==> config.mk <==
export PLATFORM = asap7
export DESIGN_NAME = uart_rx_ctrl
export DESIGN_NICKNAME = d
export VERILOG_FILES = /design/src/rtl/uart_pkg.sv /design/src/rtl/uart_tick_counter.sv /design/src/rtl/uart_rx_ctrl.sv
export SDC_FILE = /design/constraint.sdc
export NUM_CORES = 1
export LEC_CHECK = 0
export BUFFER_PORTS_ARGS = -buffer_cell BUFx2_ASAP7_75t_R
export CAP_MARGIN = 10
export CELL_PAD_IN_SITES_DETAIL_PLACEMENT = 1
export CELL_PAD_IN_SITES_GLOBAL_PLACEMENT = 2
export CORE_ASPECT_RATIO = 0.5
export CORE_MARGIN = 1
export CORE_UTILIZATION = 39
export CORNER = TC
export DETAILED_ROUTE_END_ITERATION = 10
export PLACE_DENSITY_LB_ADDON = 0.12
export SLEW_MARGIN = 20
export SYNTH_ARGS = -nofsm -noshare
export SYNTH_HDL_FRONTEND = slang
export SYNTH_SLANG_ARGS = --single-unit
==> constraint.sdc <==
# times in ps, capacitances in fF
create_clock -name clk_i -period 460 [get_ports clk_i]
set_clock_uncertainty 10 [all_clocks]
set_input_delay 69 -clock clk_i [delete_from_list [all_inputs] [get_ports clk_i]]
set_output_delay 69 -clock clk_i [all_outputs]
set_load 1 [all_outputs]
==> src/rtl/uart_pkg.sv <==
// Shared UART definitions: receive FSM states and default frame geometry,
// used by the receive sequencer, the stop-bit checker and the transmitter.
package uart_pkg;

    localparam int UART_OSR       = 16;
    localparam int UART_DATA_BITS = 8;

    typedef enum logic [1:0] {
        IDLE,
        START,
        DATA,
        STOP
    } rx_state_t;

endpackage

==> src/rtl/uart_tick_counter.sv <==
// Oversample-tick counter: advances modulo OSR only on baud_tick, with
// decodes for the half-bit and full-bit points.
module uart_tick_counter #(
    parameter int OSR = 16
) (
    input  logic                   clk_i,
    input  logic                   rst_i,
    input  logic                   baud_tick_i,
    input  logic                   clear_i,
    output logic [$clog2(OSR)-1:0] cnt_o,
    output logic                   half_o,
    output logic                   full_o
);

    localparam int CW = $clog2(OSR);

    logic [CW-1:0] cnt_q;

    // Count ticks; clear takes effect only on a tick so timing stays tick-aligned.
    always_ff @(posedge clk_i) begin
        if (rst_i) begin
            cnt_q <= '0;
        end else if (baud_tick_i) begin
            if (clear_i) cnt_q <= '0;
            else         cnt_q <= cnt_q + CW'(1);
        end
    end

    assign cnt_o  = cnt_q;
    assign half_o = (cnt_q == CW'(OSR/2 - 1));
    assign full_o = (cnt_q == CW'(OSR - 1));

endmodule

==> src/rtl/uart_rx_ctrl.sv <==
// UART receive sequencer: start-bit validation, mid-bit data sampling,
// stop-window handoff to the stop-bit checker, and a single-entry
// valid/ready output register with overrun flagging.
module uart_rx_ctrl
    import uart_pkg::*;
#(
    parameter int OSR       = UART_OSR,
    parameter int DATA_BITS = UART_DATA_BITS
) (
    input  logic                 clk_i,
    input  logic                 rst_i,
    input  logic                 baud_tick_i,
    input  logic                 rx_in_i,
    input  logic                 stop_err_i,
    output logic                 check_stop_o,
    output logic [DATA_BITS-1:0] rx_data_o,
    output logic [DATA_BITS-1:0] rx_byte_o,
    output logic                 rx_valid_o,
    input  logic                 rx_ready_i,
    output logic                 frame_err_o,
    output logic                 overrun_o,
    output logic                 busy_o
);

    localparam int CW = $clog2(OSR);
    localparam int BW = $clog2(DATA_BITS) + 1;

    rx_state_t            state_q,     state_d;
    logic [BW-1:0]        bit_idx_q,   bit_idx_d;
    logic [DATA_BITS-1:0] rx_data_q,   rx_data_d;
    logic [DATA_BITS-1:0] rx_byte_q,   rx_byte_d;
    logic                 rx_valid_q,  rx_valid_d;
    logic                 frame_err_q, frame_err_d;
    logic                 overrun_q,   overrun_d;

    logic          cnt_clr;
    logic [CW-1:0] cnt;
    logic          half;
    logic          full;
    logic          deliver;

    uart_tick_counter #(
        .OSR (OSR)
    ) u_cnt (
        .clk_i       (clk_i),
        .rst_i       (rst_i),
        .baud_tick_i (baud_tick_i),
        .clear_i     (cnt_clr),
        .cnt_o       (cnt),
        .half_o      (half),
        .full_o      (full)
    );

    // State, shift register and output-register flops.
    always_ff @(posedge clk_i) begin
        if (rst_i) begin
            state_q     <= IDLE;
            bit_idx_q   <= '0;
            rx_data_q   <= '0;
            rx_byte_q   <= '0;
            rx_valid_q  <= 1'b0;
            frame_err_q <= 1'b0;
            overrun_q   <= 1'b0;
        end else begin
            state_q     <= state_d;
            bit_idx_q   <= bit_idx_d;
            rx_data_q   <= rx_data_d;
            rx_byte_q   <= rx_byte_d;
            rx_valid_q  <= rx_valid_d;
            frame_err_q <= frame_err_d;
            overrun_q   <= overrun_d;
        end
    end

    // Frame sequencing: every transition is qualified by baud_tick, so the
    // FSM and counters hold while ticks are absent.
    always_comb begin
        state_d     = state_q;
        bit_idx_d   = bit_idx_q;
        rx_data_d   = rx_data_q;
        cnt_clr     = 1'b0;
        deliver     = 1'b0;
        frame_err_d = 1'b0;
        unique case (state_q)
            IDLE: begin
                // Counter is held at zero so START begins counting from 0.
                cnt_clr = 1'b1;
                if (baud_tick_i && !rx_in_i) state_d = START;
            end
            START: begin
                if (baud_tick_i && half) begin
                    cnt_clr = 1'b1;
                    if (!rx_in_i) begin
                        state_d   = DATA;
                        bit_idx_d = '0;
                    end else begin
                        // Line went back high before mid-start: glitch.
                        state_d = IDLE;
                    end
                end
            end
            DATA: begin
                // Counter wraps to 0 by itself after full.
                if (baud_tick_i && full) begin
                    rx_data_d = {rx_in_i, rx_data_q[DATA_BITS-1:1]};
                    bit_idx_d = bit_idx_q + BW'(1);
                    if (bit_idx_q == BW'(DATA_BITS - 1)) state_d = STOP;
                end
            end
            STOP: begin
                if (baud_tick_i && full) begin
                    state_d = IDLE;
                    if (rx_in_i && !stop_err_i) deliver     = 1'b1;
                    else                        frame_err_d = 1'b1;
                end
            end
            default: state_d = IDLE;
        endcase
    end

    // Output register: accept clears valid; a delivery loads it when empty
    // or being drained this cycle, otherwise the new byte is dropped.
    always_comb begin
        rx_byte_d  = rx_byte_q;
        rx_valid_d = rx_valid_q;
        overrun_d  = 1'b0;
        if (rx_valid_q && rx_ready_i) rx_valid_d = 1'b0;
        if (deliver) begin
            if (!rx_valid_q || rx_ready_i) begin
                rx_byte_d  = rx_data_q;
                rx_valid_d = 1'b1;
            end else begin
                overrun_d = 1'b1;
            end
        end
    end

    assign check_stop_o = (state_q == STOP);
    assign busy_o       = (state_q != IDLE);
    assign rx_data_o    = rx_data_q;
    assign rx_byte_o    = rx_byte_q;
    assign rx_valid_o   = rx_valid_q;
    assign frame_err_o  = frame_err_q;
    assign overrun_o    = overrun_q;

endmodule

; ---- Word level (Yosys, flattened, before mapping)
; Cells that the tools add are included.
[op_classes]
n_bitwise = 3
reduce_logical = 18
n_mux = 22
add_sub_neg = 2
n_eq_ne = 12
[ops]
columns = op, count
row1 = 2-to-1 mux 4 bit, 4
row2 = 2-to-1 mux 2 bit, 6
row3 = "inequality test 2 bit, second input constant", 5
row4 = 2-to-1 mux 1 bit, 9
row5 = "adder 4 x 1 -> 4 bit, second input constant", 2
row6 = "== test 4 x 3 -> 1 bit, second input constant", 2
row7 = one-hot mux 2 bit (4 select lines), 1
row8 = one-hot mux 4 bit (2 select lines), 1
row9 = logical AND 1 bit, 5
row10 = AND reduction 5 bit, 1
row11 = "== test 2 bit, second input constant", 2
row12 = "== test 4 bit, second input constant", 1
row13 = AND reduction 2 bit, 2
row14 = AND reduction 4 bit, 1
row15 = nonzero test 2 bit, 2
row16 = logical NOT 1 bit, 3
row17 = NOT 1 bit, 3
row18 = OR reduction 3 bit, 1
row19 = "== test 2 x 1 -> 1 bit, second input constant", 1
row20 = logical NOT 2 bit, 1
row21 = "inequality test 2 x 1 -> 1 bit, second input constant", 1
row22 = one-hot mux 1 bit (2 select lines), 1
row23 = OR reduction 2 bit, 1
row24 = logical OR 1 bit, 1
[word_totals]
output_inout_bits = 21
elab_cells = 65
inputBits = 6
ff_bits = 29

; ---- Logic depth before layout (Yosys ltp)
; Gate-level depths: netlist of run 1.
[depth]
ltp_word = 7
ltp_mapped = 6
mapped_depth_nobuf = 4

; ---- Cells and area by module
; From an unflattened synthesis of run 1, not the netlist that was laid out.
[unflattened]
hier_cells = 165
hier_area_um2 = 20.718
[modules_own_cells]
columns = mod, area_per_inst_um2, seq_area_each_um2, instances, cells_each
row1 = uart_rx_ctrl, 17.204, 7.290, 1, 139
row2 = uart_tick_counter, 3.514, 1.166, 1, 26

; ---- Worst setup path after synthesis of run 1
; OpenSTA, ideal clock, no wires.
[synth_path]
path_type = register to register
startpoint = register state_q[1]
endpoint = register rx_valid_q (netlist: rx_valid_o)
required_ps = 429.9
setup_time_ps = 20.1
period_less_slack_ps = 256.2
stages_incl_launch_ff = 6
t_arrival_ps = 226.1
path_slack_ps = 203.8
path_buffers = 1
path_cell_list = DFFHQNx1 -> BUFx6f -> OR2x2 -> OR5x1 -> NOR2x1 -> OA21x2
[synth_between]
elab_chain_cells = 3
[synth_rtl]
columns = item, line
row1 = from (decl), uart_rx_ctrl.sv:28  ; rx_state_t state_q, state_d;
row2 = from (signal assigned), uart_rx_ctrl.sv:65  ; state_q <= state_d;
row3 = == test 2 bit, uart_rx_ctrl.sv:84  ; unique case (state_q)
row4 = 2-to-1 mux 1 bit, uart_rx_ctrl.sv:84
row5 = 2-to-1 mux 1 bit, uart_rx_ctrl.sv:128  ; if (deliver) begin
row6 = to (signal assigned), uart_rx_ctrl.sv:69  ; rx_valid_q <= rx_valid_d;
row7 = to (decl), uart_rx_ctrl.sv:32  ; logic rx_valid_q, rx_valid_d;
; Every way passes these cells.
; A chain may end at the register's enable or synchronous reset.

; ---- Worst setup path after layout of run 1
[layout_path]
startpoint = register u_cnt.cnt_q[1] (netlist: u_cnt.cnt_o[1])
endpoint = register rx_data_q[3] (netlist: rx_data_o[3])
[layout_between]
elab_chain_cells = 3
[layout_rtl]
columns = item, line
row1 = from (decl), uart_tick_counter.sv:17  ; logic [CW-1:0] cnt_q;
row2 = from (signal assigned), uart_tick_counter.sv:25  ; else cnt_q <= cnt_q + CW'(1);
row3 = == test 4 bit, uart_tick_counter.sv:31  ; assign full_o = (cnt_q == CW'(OSR - 1));
row4 = logical AND 1 bit, uart_rx_ctrl.sv:104  ; if (baud_tick_i && full) begin
row5 = AND reduction 2 bit (no line), -
row6 = to (signal assigned), uart_rx_ctrl.sv:67  ; rx_data_q <= rx_data_d;
row7 = to (decl), uart_rx_ctrl.sv:30  ; logic [DATA_BITS-1:0] rx_data_q, rx_data_d;
; Every way passes these cells.

==> run summary, run 1 <==
The run finished with clean final reports. Sequential cells were found to cover 41.2% of the synthesized design area. The capturing instance or port of the critical path was rx_data_o[3]$_SDFFE_PP0P_.

The tools report the count of hold buffers inserted by post-cts repair as 0. The logic depth of the worst path, buffers included is 4, and the share of Yosys cell area claimed by the top area cell type is 41.2%. Origin of the worst setup path: u_cnt.cnt_o[1]$_SDFFE_PP0P_. The M3 track demand over resource in global routing is 10.5%, and the synthesized-area fraction occupied by xor and xnor cells is 1.56%.

Port buffering added 26 buffers. A synthesized cell averages 0.128 um^2. Measured along the y axis, the die boundary spans 7.13 um. The placed instances occupy a cell area of 22.4 um^2.

Number of register bits inferred by synthesis: 29. The tools report the overflow left after global routing as 0. TritonCTS built the clock tree. Per report_power, the sequential group accounts for 59.6% of the total. The logs give 2 for the maximum buffer depth of the clock tree and 0.495 for the placer's final routability congestion estimate.

The logs give 0 for the number of setup buffers added after CTS and 0 for the final antenna-violating net count. The HPWL after detailed placement is 272 um. The worst path in the final design needs a cycle of 298 ps, including I/O delays and setup.

The antenna cell count was 0; the slew at the pin closest to its max-slew limit was 130 ps. After Yosys synthesis, and, or, nand and nor cells account for 22.4% of the synthesized area. Ranked by total cell area, the synthesized netlist is headed by DFFHQNx1, AOI221x1, INVx1. The analysis attributes to net switching a power of 31.3 uW. The final design utilization came out at 46.5%.

The analysis attributes to cell leakage a power of 0.0204 uW. The final cell area excluding filler cells is 23.1 um^2, and the portion of total power attributed to the clock network is 35.3%. Entering global routing, the biggest net connects 22 pins.

STA puts the critical path data arrival time at 326 ps. The tools report the highest achievable clock rate as 3.36 GHz. The headroom to the max-slew limit is 59.5%. The cell family contributing the most delay on the critical path is simple AND/OR/NAND/NOR gates. The logs give 5.1% for the combinational share of power and 18 for the count of standard-cell rows.

Buffers plus inverters on the worst setup path: 0. Walking the worst path, the cells encountered are OR2x2, OR4x1, NOR2x1, OA211x2. Counting distinct cell types in the post-synthesis netlist gives 23. Across all register-to-register paths, the minimum setup slack is 162 ps. The net count of the mapped netlist was 166. In this run the worst path has a maximum fanout of 13. For the total power draw, the log shows 127 uW. The number of filler instances in the final layout was 325. The run gives 1422 as the total number of vias.

Cell with the biggest individual delay on the critical path: OR4x1. 27 I/O pins were placed. The worst setup path is launched from a register. The tools report the accumulated negative setup slack as 0 ps. CTS saw 29 sinks. The worst-case IR drop observed on VDD is 1.64 mV. Setup violations remaining at the end of the flow were counted as 0.

In this run switching power makes up 24.7% of total power. On the worst path, the slowest cell contributes a delay of 76 ps. Relative to the synthesized area, the layout overhead comes to 12.4%. For the worst setup path, the data required time is 488 ps. The first global-routing pass estimated 608 um of wire. For the number of global-route vias before repair, the log shows 1399. The aggregate routed wire length was 369 um. In the finished design, the share of the clock period the worst path needs comes to 64.7%. The synthesized netlist devotes 22.9% of its cell area to compound gates. Max-capacitance violation count: 0. The critical path is of the register to register type. Setup repair after global routing left no endpoint under its margin. The tools report the master cell of the clock root buffer as BUFx2.

Initial core utilization: 41.4%. The clock transition at the register clock pins on the worst setup and hold paths after CTS works out to 30 ps. Number of cells upsized or downsized after cts: 0.

After detailed routing, the number of remaining DRC violations is 0. Cells with a size suffix above 1 make up 29.5% of the layout. Number of cells produced by synthesis: 160. The average via count per standard cell works out to 6.49.

Global routing used 2.74% of the available M4 tracks. The number of failing hold endpoints at the final stage came out at 0. The worst setup path is captured at a register.

The number of detailed-routing iterations run before antenna repair is 3. Across every metal layer, demand over resource in global routing totals 5.39%. The synthesized netlist devotes 0% of its cell area to adder and majority cells.

The die covers 87.4 um^2. Clock latency on the worst-skew pair, taken at its later pin, is 50 ps. The DRC marker count from the first detailed-route iteration came out at 31. The global routing stage identified its most utilized layer as M2. Summed over all instances, the cell type with the most area after synthesis is DFFHQNx1. In this run the critical register-to-register path is launched from u_cnt.cnt_o[1]$_SDFFE_PP0P_. The total of warnings raised by yosys was 1; the number of buffers inserted during clock tree synthesis was 5. For the worst flop-to-flop path, the logic depth is 4.

The core region is 49.6 um^2. The chip width came out at 12.3 um. The run gives 188 as the number of nets in the layout. For the cell area after technology mapping, the log shows 20.5 um^2.

The run gives 95.4 uW as the cell internal power dissipation. The main combinational cell family by area after synthesis was compound AO/OA/AOI/OAI gates. CTS built an H-tree with a depth of 2. The M2 layer usage reported by global route is 11.3%. The final-report max-slew violation count is 0.

The tightest min-delay check is of the input pin to register type. After detailed routing, the average wire length per cell comes to 1.68 um. In this run the critical register-to-register path is captured at rx_data_o[3]$_SDFFE_PP0P_.

In this run the power density over the cells is 5490 mW/mm^2.
cells in the final DEF, fill, tap and decap left out, types with 2 or more instances in the layout:
cell type  count
AO221x1        3
OR3x1         14
AO21x1         4
DFFHQNx1      29
OA21x2         3
NAND2x1        7
OR2x2          2
OA211x2       11
AOI221x1       8
OAI21x1        3
XNOR2x2        2
AND4x1         3
BUFx2         32
OR4x1          3
NOR2x1        14
INVx1         32
AO32x1         3
AND3x1         5
worst min path at each step:
stage / start / to / slack, ps / cells past startpoint
after CTS: rst_i / rx_byte_o[4]$_SDFFE_PP0P_ / 42 / 2
after global routing: rst_i / rx_byte_o[6]$_SDFFE_PP0P_ / 41 / 2
after floorplan: rx_byte_o[0]$_SDFFE_PP0P_ / rx_byte_o[0]$_SDFFE_PP0P_ / 49 / 1
after global placement: rx_byte_o[3]$_SDFFE_PP0P_ / rx_byte_o[3]$_SDFFE_PP0P_ / 52 / 1
after detailed placement: rx_byte_o[2]$_SDFFE_PP0P_ / rx_byte_o[2]$_SDFFE_PP0P_ / 52 / 1
final: rst_i / rx_byte_o[6]$_SDFFE_PP0P_ / 41 / 2
per-stage QoR:
stage	instances	setup WS, ps	hold slack, ps
4_1_cts	219	161	41.8
2_1_floorplan	160	204	48.8
3_5_place_dp	211	136	52.3
3_3_place_gp	211	140	51.5
5_1_grt	219	152	40.7
6_report	219	162	41.2
cells in the mapped netlist:
master / instances
OR4x1: 3
AND2x2: 1
AOI221x1: 8
OR2x2: 2
AND3x1: 5
NOR2x1: 14
OA21x2: 3
AO32x1: 3
OAI21x1: 3
OR3x1: 14
DFFHQNx1: 29
AO221x1: 3
BUFx6f: 3
OR5x1: 1
AO21x1: 4
BUFx3: 1
OR2x4: 1
XNOR2x2: 2
AND4x1: 3
OA211x2: 11
NAND2x1: 7
INVx1: 32
BUFx2: 7
worst register-to-register path, stage delays in order (launching register included):
cell	delay, ps
DFFHQNx1	64
OR2x2	34
OR4x1	76
NOR2x1	60
OA211x2	42
layer usage:
| layer | wire length [um] | up-vias |
|---|---|---|
| M5 | 14 | 0 |
| M6 | 0 | 0 |
| M7 | 0 | - |
| M2 | 158 | 760 |
| M4 | 32 | 17 |
| M3 | 163 | 57 |
| M1 | - | 588 |
cells by family (layout without fill, tap and decap cells):
group,Yosys count,in the layout
AND/OR/NAND/NOR,51,51
AO/OA/AOI/OAI,35,35
buffers and inverters,43,66
flip-flops,29,29
XOR/XNOR,2,2
state kept, by name, indices dropped and copies added, names as in the netlist:
| register | count |
|---|---|
| bit_idx_q | 4 |
| frame_err_o | 1 |
| overrun_o | 1 |
| rx_byte_o | 8 |
| rx_data_o | 8 |
| rx_valid_o | 1 |
| state_q | 2 |
| u_cnt.cnt_o | 4 |
area by class of cell:
type | instances | area [um^2] | area share, %
clock buffers | 7 | 0.554 | 2.40
multi-input cells | 88 | 9.64 | 41.8
repair buffers | 26 | 1.90 | 8.22
inverters | 32 | 1.40 | 6.07
well taps | 36 | 1.05 | 4.55
clock inverters | 1 | 0.0729 | 0.316
flip-flops and latches | 29 | 8.46 | 36.7
power groups by stage:
| stage | registers [uW] | clock network [uW] | logic [uW] |
|---|---|---|---|
| 2_1_floorplan | 78.1 | 0 | 6.28 |
| 4_1_cts | 75.6 | 44.8 | 6.56 |
| 5_1_grt | 75.6 | 47.6 | 6.84 |
| 6_report | 75.6 | 44.7 | 6.47 |
| 3_3_place_gp | 78.9 | 0 | 6.55 |
| 3_5_place_dp | 78.9 | 0 | 6.55 |
Note: power is estimated with default switching activity, not from simulation.
==> run 2: changes to the inputs <==
CORE_UTILIZATION = 32   (was 39)
clock period = 250 ps   (was 460 ps; I/O delays follow)
==> run summary, run 2 (synthesis gave the netlist of run 1 again) <==
The run finished with clean final reports. Derived from the worst setup path, the maximum achievable clock frequency is 4.07 GHz. The total number of vias was 1485; the antenna cell count was 0. The run gives 677 um as the wire length of the first global-routing pass. In this run the count of I/O pins placed on the die edge is 27.

Along the worst path, the maximum fanout reaches 8. Overall die area: 102 um^2. The logs give 20 for the count of standard-cell rows and 209 for the number of nets in the layout. The master cell of the clock root buffer was BUFx4.

The run gives 60.9 um^2 as the standard cell core area. The worst hold path belongs to the class input pin to register. The library cells used most frequently in the layout, excluding fill and tap cells, are INVx1, DFFHQNx1, BUFx2. Counting every sink on the clock net gives 29. Buffers inserted during clock tree synthesis total 5. The cell leakage power came out at 0.0260 uW.

The H-tree generated during clock tree synthesis spans 2 levels. Buffers placed on the I/O ports in this run total 26. Counting the fill cells in the layout gives 390. The first detailed-routing pass took 3 iterations.

Setup violations remaining at the end of the flow were counted as 0. For flop-to-flop paths, the worst setup slack is 4 ps. The clock period could shrink to 246 ps. The run gives 309 um as the detailed-placement wirelength estimate. After detailed routing, the number of vias per cell comes to 6.09. The total power draw is 315 uW. For the final antenna-violating net count, the log shows 0. Entering global routing, the biggest net connects 16 pins.

Measured against its own limit, the worst slew margin works out to 67.0%. The per-cell routed wire length is 1.65 um, and the total track usage is 5.19%. The number of global-route vias before repair is 1526. At the worst endpoint, the required time is 280 ps.

In this run the deepest clock path goes through 2 buffers. The run gives 0 as the number of failing hold endpoints at the final stage. On the final layout, the worst hold slack is 16.8 ps. For the overflow left after global routing, the log shows 0. Across the run, the number of max-cap violations was 0.

The worst setup path is launched from a register. The DRC marker count from the first detailed-route iteration came out at 20. The growth of design area from synthesis to finish came out at 26.4%.

After detailed routing, the number of remaining DRC violations is 0. Once the floorplan was initialized, standard cells occupied 33.7% of the core. The clock transition at the register clock pins on the worst setup and hold paths after CTS was 20 ps. The logs give 0.478 for the placer's final routability congestion estimate and 403 um for the aggregate routed wire length. The later pin in the worst-skew pair is clocked with a latency of 54 ps.

For the final-report max-slew violation count, the log shows 0. IR analysis of the VDD net gives a maximum drop of 6.85 mV. The most common cell after layout, fill and taps aside is INVx1.

Data arrives at the worst endpoint at 276 ps. The share of layout cells above drive strength 1 was 38.2%. Dividing the final minimum period by the clock period gives 98.3%. Element type at the critical path end: a register. The setup path with the least slack is of type register to register.

TritonCTS built the clock tree. In this run the power density over the cells is 12100 mW/mm^2. The floorplan step set the die width to 13.3 um. From bottom edge to top edge, the die measures 7.66 um. For the pin with the worst max-slew slack, the measured transition is 106 ps. Setup repair after global routing could not meet its margin everywhere.
## run 2: changes by cell type in the layout (fill, tap and decap cells not counted), moves of 2 or more
cell,delta
BUFx4,+5
BUFx3,+19
BUFx6f,+2
BUFx10,+2
BUFx2,-6
## run 2: worst max-delay path, cell delays in order, from the launching register on
cell and delay [ps]:
DFFHQNx1 54, OR2x2 32, OR5x1 60, OR3x2 54
AOI221x1 21
## run 2: layout make-up
class,count,area (um^2),share of cell area [%]
clock buffer,8,1.36,5.22
inverter,32,1.40,5.39
multi-input combinational,88,9.72,37.5
sequential,29,8.46,32.6
tap,40,1.17,4.49
timing repair buffer,47,3.85,14.8
## run 2: report_power, final
part           switching (uW)  internal (uW)  total, uW  leakage (uW)
Sequential              0.833            138        139       0.00635
Combinational            8.48           7.85       16.3        0.0177
Clock                    51.2            109        160       0.00193
## run 2: what timing repair did
action / CTS / global route
setup endpoints to repair: 19 / 8
setup buffers: 2 / 2
gates resized for setup: 3 / 0
pin swaps: 1 / 4
gates cloned: 0 / 0
hold buffers: 0 / 0
## run 2: worst paths after layout
check	cells past startpoint	startpoint	end
max	4	u_cnt.cnt_o[2]$_SDFFE_PP0P_	rx_byte_o[7]$_SDFFE_PP0P_
min	3	rst_i	rx_byte_o[6]$_SDFFE_PP0P_
max reg2reg	4	u_cnt.cnt_o[2]$_SDFFE_PP0P_	rx_byte_o[7]$_SDFFE_PP0P_
min reg2reg	1	rx_byte_o[5]$_SDFFE_PP0P_	rx_byte_o[5]$_SDFFE_PP0P_
## run 2: through the flow
step	TNS, ps	area [um^2]	instances	setup slack (ps)	utilization (%)
global route	-15.0	26.0	244	-3.38	42.6
global placement	-76.0	24.1	232	-5.94	39.5
floorplan	-25.3	20.5	160	-6.19	-
detailed placement	-127	24.1	232	-9.13	39.5
finish	0	26.0	244	4.16	42.6
CTS	0	25.8	242	0.971	42.3
## run 2: metal layers
| layer | part of all wire [%] | GRT usage, % | vias up | wire length [um] |
|---|---|---|---|---|
| M1 | - | - | 630 | - |
| M2 | 46 | 11.2 | 791 | 184 |
| M3 | 46 | 10.3 | 44 | 185 |
| M4 | 5.0 | 2.41 | 20 | 20 |
| M5 | 3.0 | 1.40 | 0 | 12 |
| M6 | 0 | 0 | 0 | 0 |
| M7 | 0 | 0 | - | 0 |
